[src/rtl/opti_pkg.sv]
// Shared constants and the saturating power-of-two gain helper for the
// IIR output stage.
package opti_pkg;

  localparam int DATA_W = 24;
  localparam int GAIN_W = 3;
  localparam int WIDE_W = DATA_W + 7;

  localparam logic signed [WIDE_W-1:0] SAMP_MAX =
    {{(WIDE_W-DATA_W+1){1'b0}}, {(DATA_W-1){1'b1}}};
  localparam logic signed [WIDE_W-1:0] SAMP_MIN =
    {{(WIDE_W-DATA_W+1){1'b1}}, {(DATA_W-1){1'b0}}};

  typedef struct packed {
    logic [DATA_W-1:0] val;
    logic              clip;
  } sat_res_t;

  // Shift at full width (7 guard bits cover the largest gain), then clamp.
  function automatic sat_res_t sat_shl(input logic [DATA_W-1:0] s,
                                       input logic [GAIN_W-1:0] sh);
    logic signed [WIDE_W-1:0] w;
    sat_res_t r;
    w = $signed({{(WIDE_W-DATA_W){s[DATA_W-1]}}, s}) <<< sh;
    r.clip = 1'b1;
    if (w > SAMP_MAX)      r.val = SAMP_MAX[DATA_W-1:0];
    else if (w < SAMP_MIN) r.val = SAMP_MIN[DATA_W-1:0];
    else begin
      r.val  = w[DATA_W-1:0];
      r.clip = 1'b0;
    end
    return r;
  endfunction

endpackage

[src/rtl/opti_sync_fifo.sv]
// Synchronous first-word-fall-through FIFO; occupancy from extra-bit
// write/read counters so full and empty are unambiguous.
module opti_sync_fifo #(
  parameter int DATA_W = 24,
  parameter int DEPTH  = 8,
  localparam int AW    = $clog2(DEPTH)
) (
  input  logic              clk,
  input  logic              rst_n,
  input  logic              wr_en,
  input  logic [DATA_W-1:0] wr_data,
  input  logic              rd_en,
  output logic [DATA_W-1:0] rd_data,
  output logic              full,
  output logic              empty,
  output logic [AW:0]       level
);

  logic [DATA_W-1:0] mem [DEPTH];
  logic [AW:0]       wr_cnt, rd_cnt;
  logic              do_wr, do_rd;

  assign level = wr_cnt - rd_cnt;
  assign full  = (level == (AW+1)'(DEPTH));
  assign empty = (level == '0);
  assign do_rd = rd_en & ~empty;
  // A write into a full FIFO is accepted only when a read frees a slot
  assign do_wr = wr_en & (~full | do_rd);

  // Zero while empty so the head port never shows stale or unknown data
  assign rd_data = empty ? '0 : mem[rd_cnt[AW-1:0]];

  always_ff @(posedge clk or negedge rst_n) begin
    if (!rst_n) begin
      wr_cnt <= '0;
      rd_cnt <= '0;
    end else begin
      if (do_wr) wr_cnt <= wr_cnt + 1'b1;
      if (do_rd) rd_cnt <= rd_cnt + 1'b1;
    end
  end

  always_ff @(posedge clk) begin
    if (do_wr) mem[wr_cnt[AW-1:0]] <= wr_data;
  end

endmodule

[src/rtl/opti_out_buf.sv]
// IIR output stage: registered saturating gain, FWFT buffer onto a
// ready/valid stream, plus drop counter and clip flag for firmware.
module opti_out_buf
  import opti_pkg::*;
#(
  parameter int DATA_W = opti_pkg::DATA_W,
  parameter int DEPTH  = 8,
  parameter int OVF_W  = 16,
  localparam int LW    = $clog2(DEPTH) + 1
) (
  input  logic              clk,
  input  logic              rst_n,
  input  logic [DATA_W-1:0] data_in,
  input  logic              valid_in,
  input  logic [2:0]        gain_sh,
  input  logic              clr,
  output logic [DATA_W-1:0] m_data,
  output logic              m_valid,
  input  logic              m_ready,
  output logic [LW-1:0]     level,
  output logic [OVF_W-1:0]  ovf_cnt,
  output logic              clip_sticky
);

  sat_res_t          sr;
  logic [DATA_W-1:0] y;
  logic              g_valid;
  logic              full, empty, rd_en, drop;

  assign sr = sat_shl(data_in, gain_sh);

  always_ff @(posedge clk or negedge rst_n) begin
    if (!rst_n) begin
      y           <= '0;
      g_valid     <= 1'b0;
      clip_sticky <= 1'b0;
    end else begin
      g_valid <= valid_in;
      if (valid_in) y <= sr.val;
      // A clip in the clear cycle must not be lost
      if (valid_in && sr.clip) clip_sticky <= 1'b1;
      else if (clr)            clip_sticky <= 1'b0;
    end
  end

  opti_sync_fifo #(.DATA_W(DATA_W), .DEPTH(DEPTH)) u_fifo (
    .clk     (clk),
    .rst_n   (rst_n),
    .wr_en   (g_valid),
    .wr_data (y),
    .rd_en   (rd_en),
    .rd_data (m_data),
    .full    (full),
    .empty   (empty),
    .level   (level)
  );

  assign m_valid = ~empty;
  assign rd_en   = m_valid & m_ready;
  assign drop    = g_valid & full & ~rd_en;

  always_ff @(posedge clk or negedge rst_n) begin
    if (!rst_n) begin
      ovf_cnt <= '0;
    end else if (drop) begin
      if (clr)           ovf_cnt <= OVF_W'(1);
      else if (~&ovf_cnt) ovf_cnt <= ovf_cnt + 1'b1;
    end else if (clr) begin
      ovf_cnt <= '0;
    end
  end

endmodule
[config.mk]
export PLATFORM = ihp-sg13g2
export DESIGN_NAME = opti_out_buf
export DESIGN_NICKNAME = d
export VERILOG_FILES = /design/src/rtl/opti_pkg.sv /design/src/rtl/opti_sync_fifo.sv /design/src/rtl/opti_out_buf.sv
export SDC_FILE = /design/constraint.sdc
export NUM_CORES = 1
export LEC_CHECK = 0
export ABC_AREA = 1
export BUFFER_PORTS_ARGS = -buffer_cell sg13g2_buf_4
export CAP_MARGIN = 20
export CORE_ASPECT_RATIO = 0.8
export CORE_MARGIN = 20
export CORE_UTILIZATION = 40
export DETAILED_ROUTE_END_ITERATION = 7
export PLACE_DENSITY = 0.55
export SLEW_MARGIN = 20
export SYNTH_ARGS = -nofsm -noshare
export SYNTH_HDL_FRONTEND = slang
export SYNTH_HIERARCHICAL = 1
export SYNTH_SLANG_ARGS = --single-unit
[constraint.sdc]
create_clock -name clk -period 1.9 [get_ports clk]
set_input_delay 0.19 -clock clk [delete_from_list [all_inputs] [get_ports clk]]
set_output_delay 0.19 -clock clk [all_outputs]
set_load 0.02 [all_outputs]
==> flow_summary.html, run 1 <==
<table>
<tr><th>Metric</th><th>Value</th></tr>
<tr><th colspan="2">Logic synthesis</th></tr>
<tr><td>Dominant combinational cell family by area after synthesis</td><td>simple AND/OR/NAND/NOR gates</td></tr>
<tr><td>Proportion of synthesized chip area in sequential cells</td><td>0.479</td></tr>
<tr><td>Average cell area after synthesis</td><td>15.9 µm²</td></tr>
<tr><td>Yosys top cell area share</td><td>0.479</td></tr>
<tr><td>Cell count after synthesis</td><td>1561</td></tr>
<tr><td>Most frequent cells after synthesis</td><td>nand2_1, dfrbpq_1, nand2_2</td></tr>
<tr><td>Post-synthesis mux area share</td><td>0.0117</td></tr>
<tr><td>Area share of and/or/nand/nor cells after synthesis</td><td>0.271</td></tr>
<tr><td>Cell variety after synth</td><td>34</td></tr>
<tr><td>Ys flop type</td><td>dfrbpq_1</td></tr>
<tr><td>Compound-cell area share of the yosys netlist</td><td>0.122</td></tr>
<tr><td>Cell types with the largest area share after synthesis</td><td>dfrbpq_1, nand2_1, nand2_2</td></tr>
<tr><td>Number of register bits inferred by synthesis</td><td>242</td></tr>
<tr><td>Largest area contributor in the netlist</td><td>dfrbpq_1</td></tr>
<tr><td>Number of warnings printed during yosys synthesis</td><td>4</td></tr>
<tr><td>Most instantiated library cell after synthesis</td><td>nand2_1</td></tr>
<tr><td>Netlist area before placement</td><td>0.0248 mm²</td></tr>
<tr><td>Post-synthesis share of cell area spent on xor and xnor gates</td><td>0.00527</td></tr>
<tr><th colspan="2">Finish</th></tr>
<tr><td>Layout overhead on the synthesized area</td><td>18.2%</td></tr>
<tr><td>Cell Count, Final, Fillers Out</td><td>1938</td></tr>
<tr><td>Post-layout net count</td><td>1970</td></tr>
<tr><td>Layout cell share with drive strength beyond 1</td><td>0.235</td></tr>
<tr><td>N_diodes</td><td>0</td></tr>
<tr><td>Finished Core Util</td><td>0.481</td></tr>
<tr><th colspan="2">Setup path</th></tr>
<tr><td>Crit path arrival time</td><td>1.59 ns</td></tr>
<tr><td>Setup slack of the worst register-to-register path</td><td>0.15 ns</td></tr>
<tr><td>End of the worst register-to-register path</td><td>u_fifo/mem[6][1]</td></tr>
<tr><td>Critical path start-end classification</td><td>reg -&gt; out</td></tr>
<tr><td>Req. time, crit path</td><td>1.71 ns</td></tr>
<tr><td>Kind of end point of the critical path</td><td>primary output</td></tr>
<tr><td>Worst reg-to-reg path cell count</td><td>21</td></tr>
<tr><td>Startpoint class of the critical path</td><td>flip-flop</td></tr>
<tr><td>RR Startpoint</td><td>u_fifo/wr_cnt[1]</td></tr>
<tr><td>Largest fanout on the critical path</td><td>6</td></tr>
<tr><th colspan="2">STA</th></tr>
<tr><td>Worst Tran Pin Value</td><td>0.294 ns</td></tr>
<tr><td>Final clock skew</td><td>0.00527 ns</td></tr>
<tr><td>Final period utilization</td><td>0.935</td></tr>
<tr><td>Setup Viol. Count Final</td><td>0</td></tr>
<tr><td>Tightest hold margin</td><td>0.0499 ns</td></tr>
<tr><td>Number of max-fanout violations in the final report</td><td>0</td></tr>
<tr><td>Hold Fails Final Rpt</td><td>0</td></tr>
<tr><td>Achievable Freq</td><td>563 MHz</td></tr>
<tr><td>Number of pins exceeding their max-slew limit in the final report</td><td>0</td></tr>
<tr><td>Final setup slack of the worst path</td><td>0.124 ns</td></tr>
<tr><td>Rel. slew slack</td><td>0.883</td></tr>
<tr><td>Final worst path period need</td><td>1.78 ns</td></tr>
<tr><th colspan="2">Die</th></tr>
<tr><td>Die outline area</td><td>0.0836 mm²</td></tr>
<tr><td>Number of placed I/O pins</td><td>78</td></tr>
<tr><td>Die Span Y</td><td>263 µm</td></tr>
<tr><td>Initial Util</td><td>0.407</td></tr>
<tr><td>Core area</td><td>0.0609 mm²</td></tr>
<tr><td>Die X</td><td>318 µm</td></tr>
<tr><td># rows</td><td>58</td></tr>
<tr><td>Tapcell Cnt</td><td>0</td></tr>
<tr><th colspan="2">Clock network</th></tr>
<tr><td>Level count of the clock H-tree</td><td>3</td></tr>
<tr><td>Clock tree from TritonCTS</td><td>built</td></tr>
<tr><td>Clock latency on the worst-skew pair</td><td>0.26 ns</td></tr>
<tr><td>Clock Path Buffers</td><td>3</td></tr>
<tr><td>Clock net sink count</td><td>242</td></tr>
<tr><td>Library cell used as clock root buffer</td><td>buf_16</td></tr>
<tr><td>Post-CTS clock slew at the launch and capture registers of the worst setup and hold paths</td><td>0.02 ns</td></tr>
<tr><td>Clock buffers created by TritonCTS</td><td>40</td></tr>
<tr><th colspan="2">Pwr</th></tr>
<tr><td>Combinational group share of total power</td><td>0.330</td></tr>
<tr><td>Net switching component of the power</td><td>6.59 mW</td></tr>
<tr><td>Static leakage</td><td>2160 nW</td></tr>
<tr><td>Int Pwr</td><td>16.3 mW</td></tr>
<tr><td>Fraction of power spent switching nets</td><td>0.288</td></tr>
<tr><td>Sequential cell fraction of total power</td><td>0.459</td></tr>
<tr><td>IR Drop Worst-Case VDD</td><td>18600 µV</td></tr>
<tr><td>Clock share of power</td><td>0.210</td></tr>
<tr><td>Power per cell area</td><td>781 mW/mm²</td></tr>
<tr><td>Overall power after layout</td><td>22.9 mW</td></tr>
<tr><th colspan="2">Placed design</th></tr>
<tr><td>Post-placement cell count</td><td>1888</td></tr>
<tr><td>GPL Wtd Cong</td><td>0.490</td></tr>
<tr><td>Post-Place Worst Slack</td><td>0.0397 ns</td></tr>
<tr><td>Number of input and output port buffers inserted</td><td>77</td></tr>
<tr><td>DP Wirelength</td><td>40.0 mm</td></tr>
<tr><th colspan="2">Min path</th></tr>
<tr><td>End of the worst hold path</td><td>g_valid</td></tr>
<tr><td>Min-delay src</td><td>valid_in</td></tr>
<tr><td>Worst hold stages</td><td>1</td></tr>
<tr><td>Class of the tightest hold or removal check</td><td>in -&gt; reg</td></tr>
<tr><th colspan="2">Routing</th></tr>
<tr><td>Vias</td><td>10600</td></tr>
<tr><td>Antenna Violating Nets Remaining</td><td>0</td></tr>
<tr><td>Total wirelength of the detailed-routed design</td><td>50.7 mm</td></tr>
<tr><td>Routed wire length per instance</td><td>26.2 µm</td></tr>
<tr><td>Number of vias per cell</td><td>5.49</td></tr>
<tr><td>Iteration-0 DRC count of the detailed router</td><td>383</td></tr>
<tr><td>Final routed DRC violation total</td><td>0</td></tr>
<tr><td>First-pass DRT Iterations</td><td>4</td></tr>
<tr><th colspan="2">Global route</th></tr>
<tr><td>Overall overflow remaining after global route</td><td>0</td></tr>
<tr><td>Maximum number of pins on one net before global-route repair</td><td>9</td></tr>
<tr><td>Antenna violations before repair</td><td>0</td></tr>
<tr><td>Vias in the first global route</td><td>11300</td></tr>
<tr><td>Global-route usage over all layers</td><td>0.0802</td></tr>
<tr><td>Global-route wire length before repair</td><td>78.6 mm</td></tr>
<tr><th colspan="2">Job</th></tr>
<tr><td>Maximum capacitance violations</td><td>0</td></tr>
<tr><th colspan="2">Outcome</th></tr>
<tr><td>Status</td><td>complete, no violations</td></tr>
</table>
## power by group through the flow
stage	logic, mW	registers (mW)	clock network (mW)
5_1_grt	8.37	10.7	5.05
4_1_cts	7.46	10.5	4.87
3_5_place_dp	7.37	10.6	0
6_report	7.55	10.5	4.81
2_1_floorplan	5.10	10.2	0
3_3_place_gp	7.30	10.5	0
## per-layer routing
| layer | up-vias | wire [µm] | global-route usage |
|---|---|---|---|
| Metal1 | 5776 | - | - |
| Metal2 | 4750 | 25600 | 0.183 |
| Metal3 | 109 | 24600 | 0.142 |
| Metal4 | 4 | 529 | 0 |
| Metal5 | - | 24 | 0 |
## through the flow
stage	instance area (µm²)	TNS (ns)
3_5_place_dp	27100	0
4_1_cts	29000	0
2_1_floorplan	26200	0
6_report	29300	0
5_1_grt	29300	-0.125
3_3_place_gp	27100	0
## how the worst max path moves through the flow
| stage | slack (ns) | start | cells after the start | endpoint |
|---|---|---|---|---|
| 2_1_floorplan | 0.03 | u_fifo/wr_cnt[0] | 20 | u_fifo/mem[7][10] |
| 3_3_place_gp | 0.07 | u_fifo/rd_cnt[0] | 9 | m_data[10] |
| 3_5_place_dp | 0.04 | u_fifo/rd_cnt[1] | 16 | u_fifo/mem[4][18] |
| 4_1_cts | 0.005 | u_fifo/rd_cnt[1] | 10 | m_data[21] |
| 5_1_grt | -0.02 | u_fifo/wr_cnt[2] | 19 | u_fifo/mem[7][10] |
| 6_report | 0.12 | u_fifo/rd_cnt[1] | 8 | m_data[17] |
## final cells by class
cell class | count | area [µm²]
fillers | 3609 | 31600
flip-flops and latches | 242 | 11900
multi-input cells | 1090 | 10200
repair buffers | 268 | 3340
clock buffers | 42 | 1910
tie cells | 192 | 1390
inverters | 104 | 606
## critical path, cell delays in order, from the launching register on
cell and delay [ns]:
dfrbpq_2 0.22, buf_4 0.13, inv_1 0.06, nor2_2 0.08, buf_2 0.13, buf_1 0.16, a22oi_1 0.14, a221oi_1 0.24
buf_4 0.17
## state kept, by name, indices dropped and copies added (netlist names)
register       count
ovf_cnt           16
y                 24
clip_sticky        1
g_valid            1
u_fifo/mem       192
u_fifo/rd_cnt      4
u_fifo/wr_cnt      4
## cells by family after synthesis
family / after synthesis
xor+xnor: 9
compound gates: 295
mux: 16
buf+inv: 228
simple gates: 770
other cells: 1
flops: 242
## timing repair
item,4_1_cts,5_1_grt
hold buffers,0,0
endpoints found under the hold margin,0,0
setup endpoints to repair,24,231
pin swaps,1,6
gates resized for setup,18,38
setup buffers,0,10
## cell usage in the layout (no fill, tap or decap), types with 6 or more instances in the layout
cell type    n
mux2_1      16
buf_4       95
buf_2       37
o21ai_1    131
buf_1       98
inv_1       96
dfrbpq_1   237
a21oi_1     90
nor2b_2      6
xnor2_1      8
a22oi_1     15
nand2b_1    81
nand2_1    306
nand4_1      8
a21oi_2     42
a221oi_1    13
buf_8       37
and3_1      17
nor2_2       8
nand2_2    170
buf_16      43
tiehi      192
nor2_1      82
nand3_1     79
Power figures use the tool's default switching activity.
==> inputs of run 2 (changes only) <==
--- a/config.mk
+++ b/config.mk
@@ -13,6 +13,7 @@
 export CORE_UTILIZATION = 40
 export DETAILED_ROUTE_END_ITERATION = 7
 export PLACE_DENSITY = 0.55
+export RECOVER_POWER = 100
 export SLEW_MARGIN = 20
 export SYNTH_ARGS = -nofsm -noshare
 export SYNTH_HDL_FRONTEND = slang
==> run 2 against run 1 <==
Against the previous run:
- largest cell class unchanged
- global-route usage unchanged
- sequential power about the same
- hold slack improved by 0.047 ns
- critical path type unchanged
- design area decreased by 0.55%
==> flow_summary.html, run 2 (same netlist as run 1, synthesis figures left out) <==
<table>
<tr><th>Metric</th><th>Value</th></tr>
<tr><th colspan="2">Finish</th></tr>
<tr><td>Layout overhead on the synthesized area</td><td>17.6%</td></tr>
<tr><td>Final Instance Area</td><td>0.0291 mm²</td></tr>
<tr><td>Most used cells in the layout excluding fill and tap cells</td><td>nand2_1, dfrbpq_1, tiehi</td></tr>
<tr><td>Multi-input gate area in the final layout</td><td>0.0102 mm²</td></tr>
<tr><td>Filler Cells Inserted</td><td>3622</td></tr>
<tr><td>Most common cell after layout, fill and taps aside</td><td>nand2_1</td></tr>
<tr><td>N_diodes</td><td>0</td></tr>
<tr><td>Number of flip-flops under the largest register name</td><td>192</td></tr>
<tr><td>Combined flip-flop and latch cell area</td><td>0.0119 mm²</td></tr>
<tr><td>Post-layout net count</td><td>1970</td></tr>
<tr><td>Layout cell share with drive strength beyond 1</td><td>0.223</td></tr>
<tr><th colspan="2">Clock network</th></tr>
<tr><td>Level count of the clock H-tree</td><td>3</td></tr>
<tr><td>Clock net sink count</td><td>242</td></tr>
<tr><td>Post-CTS clock slew at the launch and capture registers of the worst setup and hold paths</td><td>0.02 ns</td></tr>
<tr><td>Clock Path Buffers</td><td>3</td></tr>
<tr><td>Clock tree from TritonCTS</td><td>built</td></tr>
<tr><td>Clock latency on the worst-skew pair</td><td>0.26 ns</td></tr>
<tr><td>Library cell used as clock root buffer</td><td>buf_16</td></tr>
<tr><td>Clock buffers created by TritonCTS</td><td>40</td></tr>
<tr><td>Number of hold buffers added after cts</td><td>0</td></tr>
<tr><th colspan="2">Placed design</th></tr>
<tr><td>DP Wirelength</td><td>40.0 mm</td></tr>
<tr><td>Placement Cell Area</td><td>0.0271 mm²</td></tr>
<tr><td>Number of input and output port buffers inserted</td><td>77</td></tr>
<tr><td>GPL Wtd Cong</td><td>0.490</td></tr>
<tr><th colspan="2">Global route</th></tr>
<tr><td>Antenna violations before repair</td><td>0</td></tr>
<tr><td>Global-route usage over all layers</td><td>0.0802</td></tr>
<tr><td>Global-route wire length before repair</td><td>78.6 mm</td></tr>
<tr><td>Maximum number of pins on one net before global-route repair</td><td>9</td></tr>
<tr><td>Vias in the first global route</td><td>11300</td></tr>
<tr><td>Overall overflow remaining after global route</td><td>0</td></tr>
<tr><th colspan="2">Setup path</th></tr>
<tr><td>Setup slack of the worst register-to-register path</td><td>0.15 ns</td></tr>
<tr><td>Kind of end point of the critical path</td><td>primary output</td></tr>
<tr><td>Crit path arrival time</td><td>1.58 ns</td></tr>
<tr><td>Startpoint class of the critical path</td><td>flip-flop</td></tr>
<tr><td>RR Startpoint</td><td>u_fifo/wr_cnt[1]</td></tr>
<tr><td>Largest fanout on the critical path</td><td>6</td></tr>
<tr><td>Crit. Startpoint</td><td>u_fifo/rd_cnt[1]</td></tr>
<tr><td>Critical path start-end classification</td><td>reg -&gt; out</td></tr>
<tr><td>Worst reg-to-reg path cell count</td><td>21</td></tr>
<tr><td>Req. time, crit path</td><td>1.71 ns</td></tr>
<tr><th colspan="2">Die</th></tr>
<tr><td>Number of placed I/O pins</td><td>78</td></tr>
<tr><td>Core area</td><td>0.0609 mm²</td></tr>
<tr><td>Tapcell Cnt</td><td>0</td></tr>
<tr><td># rows</td><td>58</td></tr>
<tr><td>Die Span Y</td><td>263 µm</td></tr>
<tr><td>Die outline area</td><td>0.0836 mm²</td></tr>
<tr><td>Initial Util</td><td>0.407</td></tr>
<tr><td>Die X</td><td>318 µm</td></tr>
<tr><th colspan="2">STA</th></tr>
<tr><td>Hold Fails Final Rpt</td><td>0</td></tr>
<tr><td>Final period utilization</td><td>0.931</td></tr>
<tr><td>Number of pins exceeding their max-slew limit in the final report</td><td>0</td></tr>
<tr><td>Worst Tran Pin Value</td><td>0.300 ns</td></tr>
<tr><td>Achievable Freq</td><td>565 MHz</td></tr>
<tr><td>Rel. slew slack</td><td>0.880</td></tr>
<tr><td>Final clock skew</td><td>0.00533 ns</td></tr>
<tr><td>Setup Viol. Count Final</td><td>0</td></tr>
<tr><td>Sum of negative setup slack</td><td>0 ns</td></tr>
<tr><td>Final worst path period need</td><td>1.77 ns</td></tr>
<tr><td>Number of max-fanout violations in the final report</td><td>0</td></tr>
<tr><th colspan="2">Routing</th></tr>
<tr><td>Vias</td><td>10600</td></tr>
<tr><td>Iteration-0 DRC count of the detailed router</td><td>359</td></tr>
<tr><td>First-pass DRT Iterations</td><td>6</td></tr>
<tr><td>Total wirelength of the detailed-routed design</td><td>50.8 mm</td></tr>
<tr><td>Final routed DRC violation total</td><td>0</td></tr>
<tr><td>Number of vias per cell</td><td>5.47</td></tr>
<tr><td>Antenna Violating Nets Remaining</td><td>0</td></tr>
<tr><td>Routed wire length per instance</td><td>26.2 µm</td></tr>
<tr><th colspan="2">Min path</th></tr>
<tr><td>Worst hold stages</td><td>1</td></tr>
<tr><td>Class of the tightest hold or removal check</td><td>in -&gt; reg</td></tr>
<tr><td>Min-delay src</td><td>valid_in</td></tr>
<tr><th colspan="2">Outcome</th></tr>
<tr><td>Status</td><td>complete, no violations</td></tr>
<tr><th colspan="2">Pwr</th></tr>
<tr><td>Power per cell area</td><td>784 mW/mm²</td></tr>
<tr><td>Static leakage</td><td>2170 nW</td></tr>
<tr><td>IR Drop Worst-Case VDD</td><td>18600 µV</td></tr>
<tr><td>Overall power after layout</td><td>22.8 mW</td></tr>
<tr><th colspan="2">Job</th></tr>
<tr><td>Maximum capacitance violations</td><td>0</td></tr>
</table>
run 2: cell types whose count changed in the layout (fill, tap and decap cells not counted):
cell	change
buf_2	-1
nor2_1	+1
buf_4	-21
nand2_2	-1
nand2_1	+1
buf_1	+22
nor2_2	-1
run 2: final cells by class:
| cell class | count | share of cell area |
|---|---|---|
| multi-input cells | 1090 | 0.349 |
| flip-flops and latches | 242 | 0.407 |
| tie cells | 192 | 0.0479 |
| repair buffers | 268 | 0.110 |
| inverters | 104 | 0.0208 |
| clock buffers | 42 | 0.0654 |
run 2: path summary, 6_finish.rpt:
path	end
min reg2reg	u_fifo/mem[3][8]
max reg2reg	u_fifo/mem[6][1]
max in group asynchronous	u_fifo/wr_cnt[2]
min	g_valid
max	m_data[17]
min in group asynchronous	y[18]
run 2: repair_timing:
item                       4_1_cts  5_1_grt
pin swaps                        1        6
gates resized for setup         18       38
setup buffers                    0       10
setup endpoints to repair       24      231
run 2: critical path: stages (launching register included):
cell and delay (ns):
dfrbpq_2 0.22, buf_4 0.13, inv_1 0.06, nor2_2 0.08
buf_2 0.13, buf_1 0.16, a22oi_1 0.13, a221oi_1 0.24
buf_4 0.17
run 2: where the power goes:
part,switching [mW],total [mW],internal [mW]
clock network,1.59,4.81,3.22
registers,0.801,10.5,9.70
logic,4.18,7.51,3.33
total,6.58,22.8,16.2
run 2: per-layer routing:
metal   global-route usage  up-vias  wire length [µm]
Metal3               0.142       87             24600
Metal5                   0        -                 0
Metal2               0.183     4734             25600
Metal1                   -     5775                 -
Metal4                   0        0               570
run 2: through the flow:
stage,setup slack (ns),util,hold WS (ns),cells
6_report,0.132,0.478,0.0972,1938
5_1_grt,-0.0248,0.478,0.0743,1938
4_1_cts,0.00540,0.476,0.00586,1930
3_5_place_dp,0.0397,0.444,0.281,1888
3_3_place_gp,0.0676,0.444,0.279,1888
2_1_floorplan,0.0317,-,0.222,1752
==> inputs of run 3 (changes only) <==
--- a/config.mk
+++ b/config.mk
@@ -5,14 +5,13 @@
 export SDC_FILE = /design/constraint.sdc
 export NUM_CORES = 1
 export LEC_CHECK = 0
-export ABC_AREA = 1
 export BUFFER_PORTS_ARGS = -buffer_cell sg13g2_buf_4
 export CAP_MARGIN = 20
 export CORE_ASPECT_RATIO = 0.8
 export CORE_MARGIN = 20
 export CORE_UTILIZATION = 40
 export DETAILED_ROUTE_END_ITERATION = 7
-export PLACE_DENSITY = 0.55
+export PLACE_DENSITY = 0.56
 export RECOVER_POWER = 100
 export SLEW_MARGIN = 20
 export SYNTH_ARGS = -nofsm -noshare
==> run 3 against run 2 <==
Against the previous run:
- clock power decreased by 8.9%
- hold slack improved by 0.078 ns
- sequential share of layout area increased by 3.0 points
- critical path type unchanged
==> flow_summary.html, run 3 <==
<table>
<tr><th>Metric</th><th>Value</th></tr>
<tr><th colspan="2">Clock network</th></tr>
<tr><td>Level count of the clock H-tree</td><td>3</td></tr>
<tr><td>Clock Path Buffers</td><td>3</td></tr>
<tr><td>Clock latency on the worst-skew pair</td><td>0.29 ns</td></tr>
<tr><td>Library cell used as clock root buffer</td><td>buf_8</td></tr>
<tr><td>Clock tree from TritonCTS</td><td>built</td></tr>
<tr><td>Number of hold buffers added after cts</td><td>0</td></tr>
<tr><td>Clock net sink count</td><td>242</td></tr>
<tr><td>Clock buffers created by TritonCTS</td><td>40</td></tr>
<tr><td>Post-CTS clock slew at the launch and capture registers of the worst setup and hold paths</td><td>0.03 ns</td></tr>
<tr><th colspan="2">Placed design</th></tr>
<tr><td>Placement Cell Area</td><td>0.0256 mm²</td></tr>
<tr><td>Post-placement cell count</td><td>1319</td></tr>
<tr><td>GPL Wtd Cong</td><td>0.516</td></tr>
<tr><td>Number of input and output port buffers inserted</td><td>77</td></tr>
<tr><td>DP Wirelength</td><td>32.5 mm</td></tr>
<tr><th colspan="2">Die</th></tr>
<tr><td># rows</td><td>57</td></tr>
<tr><td>Number of placed I/O pins</td><td>78</td></tr>
<tr><td>Die outline area</td><td>0.0809 mm²</td></tr>
<tr><td>Core area</td><td>0.0587 mm²</td></tr>
<tr><td>Tapcell Cnt</td><td>0</td></tr>
<tr><td>Initial Util</td><td>0.406</td></tr>
<tr><td>Die X</td><td>313 µm</td></tr>
<tr><td>Die Span Y</td><td>258 µm</td></tr>
<tr><th colspan="2">Logic synthesis</th></tr>
<tr><td>Ys flop type</td><td>dfrbpq_1</td></tr>
<tr><td>Largest area contributor in the netlist</td><td>dfrbpq_1</td></tr>
<tr><td>Cell variety after synth</td><td>39</td></tr>
<tr><td>Yosys top cell area share</td><td>0.497</td></tr>
<tr><td>Number of register bits inferred by synthesis</td><td>242</td></tr>
<tr><td>Proportion of synthesized chip area in sequential cells</td><td>0.497</td></tr>
<tr><td>Number of warnings printed during yosys synthesis</td><td>4</td></tr>
<tr><td>Cell types with the largest area share after synthesis</td><td>dfrbpq_1, mux2_1, mux4_1</td></tr>
<tr><td>Cell count after synthesis</td><td>1019</td></tr>
<tr><td>Most instantiated library cell after synthesis</td><td>dfrbpq_1</td></tr>
<tr><td>Average cell area after synthesis</td><td>23.4 µm²</td></tr>
<tr><td>Netlist area before placement</td><td>0.0238 mm²</td></tr>
<tr><td>Most frequent cells after synthesis</td><td>dfrbpq_1, mux2_1, nand2_1</td></tr>
<tr><th colspan="2">Finish</th></tr>
<tr><td>Number of flip-flops under the largest register name</td><td>192</td></tr>
<tr><td>Final Instance Area</td><td>0.0271 mm²</td></tr>
<tr><td>Layout cell share with drive strength beyond 1</td><td>0.111</td></tr>
<tr><td>Cell Count, Final, Fillers Out</td><td>1365</td></tr>
<tr><td>N_diodes</td><td>0</td></tr>
<tr><td>Most used cells in the layout excluding fill and tap cells</td><td>dfrbpq_1, mux2_1, tiehi</td></tr>
<tr><td>Most common cell after layout, fill and taps aside</td><td>dfrbpq_1</td></tr>
<tr><td>Finished Core Util</td><td>0.462</td></tr>
<tr><td>Layout overhead on the synthesized area</td><td>13.7%</td></tr>
<tr><td>Post-layout net count</td><td>1397</td></tr>
<tr><th colspan="2">Routing</th></tr>
<tr><td>Total wirelength of the detailed-routed design</td><td>43.3 mm</td></tr>
<tr><td>Final routed DRC violation total</td><td>0</td></tr>
<tr><td>Number of vias per cell</td><td>6.10</td></tr>
<tr><td>Routed wire length per instance</td><td>31.7 µm</td></tr>
<tr><td>Vias</td><td>8327</td></tr>
<tr><td>Metal2 Wirelength</td><td>20.8 mm</td></tr>
<tr><td>First-pass DRT Iterations</td><td>4</td></tr>
<tr><td>Antenna Violating Nets Remaining</td><td>0</td></tr>
<tr><td>Iteration-0 DRC count of the detailed router</td><td>361</td></tr>
<tr><td>Metal4 wirelength from detailed routing</td><td>167 µm</td></tr>
<tr><td>Metal3 WL</td><td>22.4 mm</td></tr>
<tr><th colspan="2">Global route</th></tr>
<tr><td>Global-route wire length before repair</td><td>66.9 mm</td></tr>
<tr><td>Vias in the first global route</td><td>9323</td></tr>
<tr><td>Global-route usage over all layers</td><td>0.0708</td></tr>
<tr><td>Antenna violations before repair</td><td>0</td></tr>
<tr><td>Maximum number of pins on one net before global-route repair</td><td>9</td></tr>
<tr><td>Overall overflow remaining after global route</td><td>0</td></tr>
<tr><th colspan="2">Pwr</th></tr>
<tr><td>IR Drop Worst-Case VDD</td><td>13900 µV</td></tr>
<tr><td>Power per cell area</td><td>783 mW/mm²</td></tr>
<tr><td>Static leakage</td><td>2150 nW</td></tr>
<tr><th colspan="2">STA</th></tr>
<tr><td>Achievable Freq</td><td>569 MHz</td></tr>
<tr><td>Hold Fails Final Rpt</td><td>0</td></tr>
<tr><td>Setup Viol. Count Final</td><td>0</td></tr>
<tr><td>Final clock skew</td><td>0.00636 ns</td></tr>
<tr><td>Tightest hold margin</td><td>0.175 ns</td></tr>
<tr><td>Setup repair after global routing missed its margin</td><td>false</td></tr>
<tr><td>Sum of negative setup slack</td><td>0 ns</td></tr>
<tr><td>Worst Tran Pin Value</td><td>0.437 ns</td></tr>
<tr><td>Final period utilization</td><td>0.925</td></tr>
<tr><td>Rel. slew slack</td><td>0.826</td></tr>
<tr><td>Number of pins exceeding their max-slew limit in the final report</td><td>0</td></tr>
<tr><td>Number of max-fanout violations in the final report</td><td>0</td></tr>
<tr><td>Final worst path period need</td><td>1.76 ns</td></tr>
<tr><th colspan="2">Setup path</th></tr>
<tr><td>Critical path start-end classification</td><td>reg -&gt; out</td></tr>
<tr><td>Largest fanout on the critical path</td><td>8</td></tr>
<tr><td>Kind of end point of the critical path</td><td>primary output</td></tr>
<tr><td>Cell Chain, Critical Path</td><td>buf_2 -&gt; buf_4 -&gt; buf_4 -&gt; mux4_1 -&gt; nand2_1 -&gt; a21oi_1 -&gt; buf_1</td></tr>
<tr><td>Slowest library cell on the worst path</td><td>mux4_1</td></tr>
<tr><td>Delay of the slowest cell on the worst path</td><td>0.26 ns</td></tr>
<tr><td>Cell occurring most often along the worst timing path</td><td>buf_4</td></tr>
<tr><td>Crit path arrival time</td><td>1.57 ns</td></tr>
<tr><td>Startpoint class of the critical path</td><td>flip-flop</td></tr>
<tr><td>Req. time, crit path</td><td>1.71 ns</td></tr>
<tr><th colspan="2">Job</th></tr>
<tr><td>Maximum capacitance violations</td><td>0</td></tr>
<tr><th colspan="2">Outcome</th></tr>
<tr><td>Status</td><td>complete, no violations</td></tr>
<tr><th colspan="2">Min path</th></tr>
<tr><td>Class of the tightest hold or removal check</td><td>in -&gt; reg</td></tr>
</table>
[run 3: what timing repair did]
item                       CTS  global route
gates resized for setup      9             6
setup buffers                1             3
setup endpoints to repair   19            33
pin swaps                    0             3
[run 3: path summary, 6_finish.rpt]
| path | start | slack, ns | end | depth (start not counted) |
|---|---|---|---|---|
| max in group asynchronous | rst_n | 1.01 | u_fifo/wr_cnt[2] | 3 |
| hold reg to reg | clip_sticky | 0.30 | clip_sticky | 2 |
| min in group asynchronous | rst_n | 0.23 | y[7] | 1 |
| hold / removal | clr | 0.18 | ovf_cnt[14] | 3 |
| setup / recovery | u_fifo/rd_cnt[0] | 0.14 | m_data[17] | 7 |
| setup reg to reg | u_fifo/wr_cnt[2] | 0.14 | u_fifo/mem[7][1] | 8 |
[run 3: routing by layer]
layer / track usage / vias up / share of wire
Metal2: 0.152 / 3839 / 0.48
Metal1: - / 4445 / -
Metal4: 0 / 0 / 0.0039
Metal5: 0 / - / 0
Metal3: 0.133 / 43 / 0.52
[run 3: report_power, final]
part | total (mW) | switching, mW | internal, mW
clock | 4.38 | 1.51 | 2.87
sequential | 10.4 | 0.718 | 9.66
combinational | 6.47 | 2.90 | 3.57
total | 21.2 | 5.13 | 16.1
[run 3: cell type report]
cell class / count / area, µm²
Fill cell: 3323 / 31600
Multi-Input combinational cell: 655 / 10100
Tie cell: 192 / 1390
Clock buffer: 42 / 1710
Sequential cell: 242 / 11900
Inverter: 15 / 81.6
Timing Repair Buffer: 219 / 2010
[run 3: per-stage QoR]
step                      total power [mW]  worst slack, ns
final                                 21.2            0.142
after global routing                  22.2          0.00389
after CTS                             21.7          0.00822
after detailed placement              17.2           0.0428
after global placement                17.2           0.0909
after floorplan                       15.4           0.0935
[run 3: worst max-delay path, delay by kind of cell (launching register included)]
family	cells	cell delay, ns
AOI/OAI and AO/OA	1	0.07
buffers and inverters	4	0.69
and+or+nand+nor	1	0.05
DFF	1	0.21
muxes	1	0.26
[run 3: kinds of logic (layout without fill, tap and decap cells)]
family / count (synthesis) / after routing / share of synthesized area
simple gates: 251 / 251 / 0.0963
compound gates: 106 / 106 / 0.0443
xor+xnor: 15 / 15 / 0.00913
flops: 242 / 242 / 0.497
buf+inv: 121 / 276 / 0.0804
mux: 283 / 283 / 0.272
other cells: 1 / 192 / 0.000304
